`src/rtl/vjtag_pkg.sv`:
```
// Shared definitions for the virtual-JTAG register sequencer: opcode values,
// scan FSM encoding and default widths.
package vjtag_pkg;

    localparam int DEF_IR_W = 2;
    localparam int DEF_DW   = 8;
    localparam int DEF_NREG = 4;

    // Virtual IR opcodes (only the two low IR bits are decoded)
    typedef enum logic [1:0] {
        OP_BYPASS   = 2'd0,
        OP_SET_ADDR = 2'd1,
        OP_WRITE    = 2'd2,
        OP_READ     = 2'd3
    } opcode_e;

    // Scan sequencer states
    typedef enum logic {
        S_IDLE = 1'b0,
        S_SCAN = 1'b1
    } state_e;

    // Map raw IR bits onto an opcode
    function automatic opcode_e decode_op(input logic [1:0] ir);
        return opcode_e'(ir);
    endfunction

endpackage

```
`src/rtl/vjtag_reg_ctrl_if.sv`:
```
// JTAG-side bundle between the vjtag hub (master) and the register
// sequencer (slave): IR value, serial data and the virtual TAP state strobes.
interface vjtag_reg_ctrl_if #(
    parameter int IR_W = 2
);
    logic [IR_W-1:0] ir_in;
    logic            tdi;
    logic            v_cdr;
    logic            v_sdr;
    logic            v_udr;
    logic            tdo;

    modport master (
        output ir_in, tdi, v_cdr, v_sdr, v_udr,
        input  tdo
    );

    modport slave (
        input  ir_in, tdi, v_cdr, v_sdr, v_udr,
        output tdo
    );
endinterface

```
`src/rtl/vjtag_dr_shift.sv`:
```
// DR shift path: parallel-load shift register (LSB first), saturating bit
// counter and a tdo register that always mirrors the current sr[0].
module vjtag_dr_shift #(
    parameter int DW = 8
) (
    input  logic          clk,
    input  logic          rst_n,
    input  logic          capture,
    input  logic [DW-1:0] cap_value,
    input  logic          shift,
    input  logic          tdi,
    output logic          tdo,
    output logic [DW-1:0] data,
    output logic          count_ok
);
    // Counter must hold DW+1 so overlong scans stay distinguishable
    localparam int CW = $clog2(DW + 2);

    logic [DW-1:0] sr_reg;
    logic [DW-1:0] sr_next;
    logic [CW-1:0] count_reg;
    logic          tdo_reg;

    assign sr_next = {tdi, sr_reg[DW-1:1]};

    // Load on capture, shift on sdr; tdo follows the bit that will be presented next
    always_ff @(posedge clk or negedge rst_n) begin
        if (!rst_n) begin
            sr_reg    <= '0;
            count_reg <= '0;
            tdo_reg   <= 1'b0;
        end else if (capture) begin
            sr_reg    <= cap_value;
            count_reg <= '0;
            tdo_reg   <= cap_value[0];
        end else if (shift) begin
            sr_reg  <= sr_next;
            tdo_reg <= sr_next[0];
            if (count_reg != CW'(DW + 1)) begin
                count_reg <= count_reg + CW'(1);
            end
        end
    end

    assign tdo      = tdo_reg;
    assign data     = sr_reg;
    assign count_ok = (count_reg == CW'(DW));

endmodule

```
`src/rtl/vjtag_reg_ctrl.sv`:
```
// Virtual-JTAG register sequencer: latches the IR opcode at capture, runs the
// DR scan through vjtag_dr_shift and commits full-length scans into a small
// register file. Short/long scans on non-BYPASS opcodes set a sticky err.
// Optional build macro VJTAG_AUTO_INC_EN: advance addr after every committed
// WRITE or completed READ so consecutive scans stream through the registers.
module vjtag_reg_ctrl
    import vjtag_pkg::*;
#(
    parameter int IR_W = DEF_IR_W,
    parameter int DW   = DEF_DW,
    parameter int NREG = DEF_NREG,
    parameter int AW   = $clog2(NREG)
) (
    input  logic               tck,
    input  logic               rst_n,
    vjtag_reg_ctrl_if.slave    jtag,
    input  logic [DW-1:0]      status_in,
    output logic [NREG*DW-1:0] regs_out,
    output logic               wr_stb,
    output logic [AW-1:0]      wr_addr,
    output logic               err
);

    state_e          state_reg;
    opcode_e         opcode_reg;
    logic [AW-1:0]   addr_reg;
    logic            wr_stb_reg;
    logic [AW-1:0]   wr_addr_reg;
    logic            err_reg;
    logic            byp_reg;

    logic [IR_W-1:0] ir_val;
    opcode_e         ir_op;
    logic [DW-1:0]   cap_value;
    logic [DW-1:0]   sr_data;
    logic            dr_tdo;
    logic            count_ok;
    logic            capture;
    logic            shift_en;
    logic            do_update;
    logic            wr_commit;

    assign ir_val = jtag.ir_in;
    assign ir_op  = decode_op(ir_val[1:0]);

    // Capture always wins; a simultaneous udr is dropped
    assign capture   = jtag.v_cdr;
    assign shift_en  = jtag.v_sdr && !jtag.v_cdr && (state_reg == S_SCAN);
    assign do_update = jtag.v_udr && !jtag.v_cdr && (state_reg == S_SCAN);
    assign wr_commit = do_update && count_ok && (opcode_reg == OP_WRITE);

    // Select the word presented on TDO for the opcode being captured
    always_comb begin
        cap_value = '0;
        case (ir_op)
            OP_READ:     cap_value = sr_read_word(addr_reg);
            OP_SET_ADDR: cap_value = DW'(addr_reg);
            OP_WRITE:    cap_value = status_in;
            default:     cap_value = '0;
        endcase
    end

    vjtag_dr_shift #(
        .DW(DW)
    ) u_dr_shift (
        .clk       (tck),
        .rst_n     (rst_n),
        .capture   (capture),
        .cap_value (cap_value),
        .shift     (shift_en),
        .tdi       (jtag.tdi),
        .tdo       (dr_tdo),
        .data      (sr_data),
        .count_ok  (count_ok)
    );

    // Scan sequencer: opcode latch, address, bypass bit, write strobe and err
    always_ff @(posedge tck or negedge rst_n) begin
        if (!rst_n) begin
            state_reg   <= S_IDLE;
            opcode_reg  <= OP_BYPASS;
            addr_reg    <= '0;
            wr_stb_reg  <= 1'b0;
            wr_addr_reg <= '0;
            err_reg     <= 1'b0;
            byp_reg     <= 1'b0;
        end else begin
            wr_stb_reg <= 1'b0;
            if (capture) begin
                state_reg  <= S_SCAN;
                opcode_reg <= ir_op;
                byp_reg    <= 1'b0;
            end else begin
                if (shift_en) begin
                    byp_reg <= jtag.tdi;
                end
                if (do_update) begin
                    state_reg <= S_IDLE;
                    if (count_ok) begin
                        case (opcode_reg)
                            OP_SET_ADDR: addr_reg <= sr_data[AW-1:0];
                            OP_WRITE: begin
                                wr_stb_reg  <= 1'b1;
                                wr_addr_reg <= addr_reg;
`ifdef VJTAG_AUTO_INC_EN
                                addr_reg    <= addr_reg + AW'(1);
`endif
                            end
                            OP_READ: begin
`ifdef VJTAG_AUTO_INC_EN
                                addr_reg <= addr_reg + AW'(1);
`endif
                            end
                            default: ;
                        endcase
                    end else if (opcode_reg != OP_BYPASS) begin
                        err_reg <= 1'b1;
                    end
                end
            end
        end
    end

    // Register file kept in flops since every word is visible on regs_out
    logic [DW-1:0] regs_view [NREG];

    genvar gi;
    generate
        for (gi = 0; gi < NREG; gi++) begin : g_reg
            logic [DW-1:0] word_reg;

            // Commit a full-length WRITE scan into the addressed word
            always_ff @(posedge tck or negedge rst_n) begin
                if (!rst_n) begin
                    word_reg <= '0;
                end else if (wr_commit && (addr_reg == AW'(gi))) begin
                    word_reg <= sr_data;
                end
            end

            assign regs_view[gi]          = word_reg;
            assign regs_out[gi*DW +: DW]  = word_reg;
        end
    endgenerate

    function automatic logic [DW-1:0] sr_read_word(input logic [AW-1:0] a);
        return regs_view[a];
    endfunction

    assign jtag.tdo = (opcode_reg == OP_BYPASS) ? byp_reg : dr_tdo;
    assign wr_stb   = wr_stb_reg;
    assign wr_addr  = wr_addr_reg;
    assign err      = err_reg;

endmodule

```
`src/flat_wrapper.sv`:
```
// flat-port wrapper written by rule: the top's interface ports become plain ports
module vjtag_reg_ctrl_flat import vjtag_pkg::*;
#(
    parameter int IR_W = DEF_IR_W,
    parameter int DW   = DEF_DW,
    parameter int NREG = DEF_NREG,
    parameter int AW   = $clog2(NREG)
)
  (tck, rst_n, status_in, regs_out, wr_stb, wr_addr, err, jtag_ir_in, jtag_tdi, jtag_v_cdr, jtag_v_sdr, jtag_v_udr, jtag_tdo);
  vjtag_reg_ctrl_if #(.IR_W(IR_W)) jtag_i ();
  input  logic tck;
  input  logic rst_n;
  input  logic [DW-1:0] status_in;
  output logic [NREG*DW-1:0] regs_out;
  output logic wr_stb;
  output logic [AW-1:0] wr_addr;
  output logic err;
  input wire logic [$bits(jtag_i.ir_in)-1:0] jtag_ir_in;
  input wire logic [$bits(jtag_i.tdi)-1:0] jtag_tdi;
  input wire logic [$bits(jtag_i.v_cdr)-1:0] jtag_v_cdr;
  input wire logic [$bits(jtag_i.v_sdr)-1:0] jtag_v_sdr;
  input wire logic [$bits(jtag_i.v_udr)-1:0] jtag_v_udr;
  output wire logic [$bits(jtag_i.tdo)-1:0] jtag_tdo;
  assign jtag_i.ir_in = jtag_ir_in;
  assign jtag_i.tdi = jtag_tdi;
  assign jtag_i.v_cdr = jtag_v_cdr;
  assign jtag_i.v_sdr = jtag_v_sdr;
  assign jtag_i.v_udr = jtag_v_udr;
  assign jtag_tdo = jtag_i.tdo;
  vjtag_reg_ctrl #(.IR_W(IR_W), .DW(DW), .NREG(NREG), .AW(AW)) u_core (.tck(tck), .rst_n(rst_n), .jtag(jtag_i), .status_in(status_in), .regs_out(regs_out), .wr_stb(wr_stb), .wr_addr(wr_addr), .err(err));
endmodule
```
`config.mk`:
```
export PLATFORM = ihp-sg13g2
export DESIGN_NAME = vjtag_reg_ctrl_flat
export DESIGN_NICKNAME = d
export VERILOG_FILES = /design/src/rtl/vjtag_pkg.sv /design/src/rtl/vjtag_reg_ctrl_if.sv /design/src/rtl/vjtag_dr_shift.sv /design/src/rtl/vjtag_reg_ctrl.sv /design/src/flat_wrapper.sv
export SDC_FILE = /design/constraint.sdc
export NUM_CORES = 1
export LEC_CHECK = 0
export BUFFER_PORTS_ARGS = -buffer_cell sg13g2_buf_2
export CAP_MARGIN = 20
export CORE_MARGIN = 24
export CORE_UTILIZATION = 32
export DETAILED_ROUTE_END_ITERATION = 10
export HOLD_SLACK_MARGIN = 0.15
export PLACE_DENSITY_LB_ADDON = 0.1
export RECOVER_POWER = 50
export SLEW_MARGIN = 5
export SYNTH_ARGS = -nofsm -noshare
export SYNTH_HDL_FRONTEND = slang
export SYNTH_SLANG_ARGS = --single-unit
```
`constraint.sdc`:
```
create_clock -name tck -period 1.2 [get_ports tck]
set_input_delay 0.12 -clock tck [delete_from_list [all_inputs] [get_ports tck]]
set_output_delay 0.12 -clock tck [all_outputs]
set_load 0.005 [all_outputs]
```
Word level (Yosys, flattened, before mapping)
Cells that the tools add are included.
{ "classes": {"n_addsub": 1, "n_lt_le_gt_ge": 1, "eq_ne": 10, "mux": 20, "bitwise": 3, "reduce_logical": 21} }
{ "ops": {"columns": ["cell", "n"], "rows": [
  ["2-to-1 mux 8 bit", 4],
  ["one-hot mux 8 bit (3 select lines)", 1],
  ["binary-select mux 8 bit (select 2 bit)", 1],
  ["2-to-1 mux 4 bit", 3],
  ["AND reduction 4 bit", 3],
  ["2-to-1 mux 1 bit", 11],
  ["== test 2 bit (second input constant)", 5],
  ["logical AND 1 bit", 10],
  ["nonzero test 2 bit", 4],
  ["== test 2 x 1 -> 1 bit (second input constant)", 3],
  ["adder 4 x 1 -> 4 bit (second input constant)", 1],
  ["== test 4 bit (second input constant)", 1],
  ["logical NOT 2 bit", 2],
  ["inequality test 4 bit (second input constant)", 1],
  ["greater-or-equal comparator 3 bit (second input constant)", 1],
  ["inverter 2 -> 3 bit", 1],
  ["inverter 1 bit", 2],
  ["AND reduction 2 bit", 1],
  ["logical NOT 1 bit", 1]
]} }
{ "totals": {"reg_bits": 55, "inputBits": 16, "output_inout_bits": 37, "wordCells": 70} }

Depth between registers and ports, before layout
{ "depth": {"ltp_word": 6, "ltp_mapped": 6, "ltp_nobuf": 4} }

Hierarchy
Synthesis repeated with hierarchy kept, for this count alone.
{ "unflattened": {"hier_cells": 209, "area_unflattened_um2": 4699.2} }
{ "by_module_without_submodules": {"columns": ["module", "instances", "cells_per_inst", "area_per_inst_um2", "seq_area_each_um2"], "rows": [
  ["vjtag_reg_ctrl", 1, 143, 3625.1, 2057.5],
  ["vjtag_dr_shift", 1, 66, 1074.1, 587.9]
]} }

Worst setup path before layout
Ideal clock, no wire load.
{ "synth_path": {"path_kind": "register to register", "start": "register u_core.state_reg", "end": "register u_core.g_reg[0].word_reg[0]", "setup_ns": 0.122, "t_arrival_ns": 1.102, "slack_ns": -0.024, "stages_incl_launch_ff": 5, "path_buffers": 0, "cell_sequence": "dfrbpq_1 > nand3b_1 > or3_1 > nor4_2 > mux2_1"} }
{ "synth_between": {"elab_chain_len": 4} }
{ "synth_lines": {"columns": ["item", "line_no", "rtl"], "rows": [
  ["start, declared", "vjtag_reg_ctrl.sv:24", "state_e state_reg;"],
  ["start signal, assigned", "vjtag_reg_ctrl.sv:80", "state_reg <= S_IDLE;"],
  ["start signal, assigned", "vjtag_reg_ctrl.sv:90", "state_reg <= S_SCAN;"],
  ["start signal, assigned", "vjtag_reg_ctrl.sv:98", "state_reg <= S_IDLE;"],
  ["logical AND 1 bit", "vjtag_reg_ctrl.sv:49", "assign do_update = jtag.v_udr && !jtag.v_cdr && (state_reg == S_SCAN);"],
  ["logical AND 1 bit (2 in series)", "vjtag_reg_ctrl.sv:50", "assign wr_commit = do_update && count_ok && (opcode_reg == OP_WRITE);"],
  ["logical AND 1 bit", "vjtag_reg_ctrl.sv:136", "end else if (wr_commit && (addr_reg == AW'(gi))) begin"],
  ["end signal, assigned", "vjtag_reg_ctrl.sv:137", "word_reg <= sr_data;"],
  ["end, declared", "vjtag_reg_ctrl.sv:130", "logic [DW-1:0] word_reg;"]
]} }
No other way between the ends.
A chain may end at the register's enable or synchronous reset.

==> run metrics <==
outcome=finished, final reports clean; Final period util=94.0%; main flop type after synthesis=dfrbpq_1; CP Buf/Inv Count=4; area of the mapped netlist=4590 um2; Layout Nets=327; Final WS setup=0.0718 ns; Starting Density=approximately 33%; Die H=168 um; later-pin clock latency in the skew report=approximately 0.24 ns; clock tree from TritonCTS=done; Clock Sinks=54; CTS clk-pin slew, worst paths=0.05 ns; WL final=9.90 mm; WS Path Type=in -> async; total track usage=4.90%; peak supply drop=4850 uV; Fmax=886 MHz; synth unique cells=24; Ports=53; Routed Antenna Nets=0; fin util=40.2%; maxcap violations=0; via/cell ratio=5.85; antenna violations before repair=0; CTS HTree Levels=3; grt total ovfl=0; Die W=168 um; row cnt=31; Hold Crit Endpoint=u_core.u_dr_shift.data[1]; post-DP HPWL=7.73 mm; Core Region=14000 um2; slowest cell on the critical path=dlygate4sd3_1; commonest cells after routing, fill and taps aside=buf_1 (70), dfrbpq_1 (53), mux2_1 (46); Clock Skew=0.00384 ns; actual slew at the worst max-slew pin=between 0.2 and 0.3 ns; Final setup viols=0; Yosys top cell area share=~58%; DR WL/cell=31.8 um; dpl ws=0.00769 ns; layout cell share with drive strength beyond 1=11.9%; pin count of the biggest net entering global routing=9; n_diodes=0; number of global-route vias before repair=approximately 2000; CP Max Fanout=8; Hold Slack=0.192 ns; n_taps=0; final hold vios=0; first-pass GRT wire length=roughly 15 mm; post-route minimum period=1.13 ns; Num CTS Buffers=9; sequential share of the synthesized area=roughly 58%; commonest non-fill, non-tap cell in the layout=buf_1; cells on worst reg2reg path=5; Leak Pwr=547 nW; Largest register FFs=32; Net Count, Synth=219; max incr delay on CP=0.34 ns; Final Max Tran Viols=0; cell accounting for the most synthesized area=dfrbpq_1; Root Driver=buf_4; die area=28100 um2; Mapped Cells=203; crit start category=input pin; total power=0.00335 W; via count of the routed design=1819; GP Congestion=approximately 0.54; Mapped Avg Cell Area=22.6 um2; most frequent CP cell=buf_1; synthesized flop and latch total=54; Hold Crit Class=in -> reg; placed cell area=approximately 5400 um2; Req. time, crit path=roughly 1.3 ns; Reg-to-Reg End=u_core.addr_reg[1]; CP delay by family, top=buffers and inverters; buffers added on ports=52; r2r setup slk=0.08 ns; max-fanout violation count=0; RSZ-0062 raised after global routing=true; Hold Path Origin=jtag_ir_in[0]; Ys Warns=1; worst hold stages=4; Crit. End Element=asynchronous set/reset pin; Cell Pwr Density=595 nW/um2; post-route cell area=5630 um2; CP Launch Point=rst_n; critical path arrival=1.18 ns; ranking of synthesized cells by area=dfrbpq_1 (58%), mux2_1 (18%), mux4_1 (5.0%); TritonRoute pass-1 iters=3; critical path cell sequence=dlygate4sd3_1, buf_1, buf_1, buf_1; CTS max path bufs=2; DR DRC count=0; worst flop-to-flop path startpoint=u_core.state_reg; DRT iter0 DRCs=93; Slew Limit Headroom=89.8%; Layout area overhead=22.6%
## power by group
part / internal, W / switching (W)
logic: 0.0000925 / 0.0000915
clock network: 0.000282 / 0.000395
registers: 0.00246 / 0.0000286
## per-stage QoR
stage,TNS (ns),std cells
finish,0,311
global route,-0.0273,311
CTS,0,308
detailed placement,0,285
global placement,0,285
floorplan,0,203
## how the worst max path moves through the flow
| stage | cells past startpoint | endpoint |
|---|---|---|
| 6_report | 4 | u_core.g_reg[1].word_reg[4] |
| 5_1_grt | 5 | u_core.addr_reg[1] |
| 4_1_cts | 5 | u_core.g_reg[1].word_reg[7] |
| 3_5_place_dp | 6 | u_core.g_reg[2].word_reg[6] |
| 3_3_place_gp | 6 | u_core.g_reg[2].word_reg[0] |
| 2_1_floorplan | 4 | u_core.g_reg[0].word_reg[0] |
## worst min-delay path: stages
cell and delay [ns]:
buf_2 0.08, inv_1 0.06, a21oi_1 0.07, a21oi_1 0.07
## cell usage after synthesis (3+ instances only)
master    instances
a21oi_1          16
nor2_1            9
nor2b_1           6
inv_1             6
o21ai_1           9
nand2_1          10
nand2b_1          9
nor3_1            3
mux2_1           46
dfrbpq_1         54
or2_1             3
nand3_1           3
buf_1             7
mux4_1            6
## routing by layer
| layer | global-route usage, % | vias to the layer above | wire (um) |
|---|---|---|---|
| Metal3 | 7.72 | 4 | 4510 |
| Metal4 | 0 | 0 | 7 |
| Metal2 | 12.4 | 820 | 5380 |
| Metal5 | 0 | - | 0 |
| Metal1 | - | 995 | - |
## layout make-up
type	instances	area, um2
clock buffers	9	131
clock inverters	2	10.9
fillers	882	8380
inverters	6	32.7
multi-input cells	134	1850
flip-flops and latches	54	2650
repair buffers	106	958
## repair_timing
item	CTS	global route
endpoints found under the setup margin	0	28
setup buffers	0	3
hold endpoints to repair	15	0
hold buffers	12	0
resized for setup	0	6
## cell families after synthesis
logic type             after synthesis  synth area share (%)
AO/OA/AOI/OAI                       28                  5.81
AND/OR/NAND/NOR                     52                  10.5
buffers and inverters               15                  2.21
XOR/XNOR                             2                 0.633
flip-flops                          54                  57.7
multiplexers                        52                  23.2
Note: power is estimated with default switching activity, not from simulation.
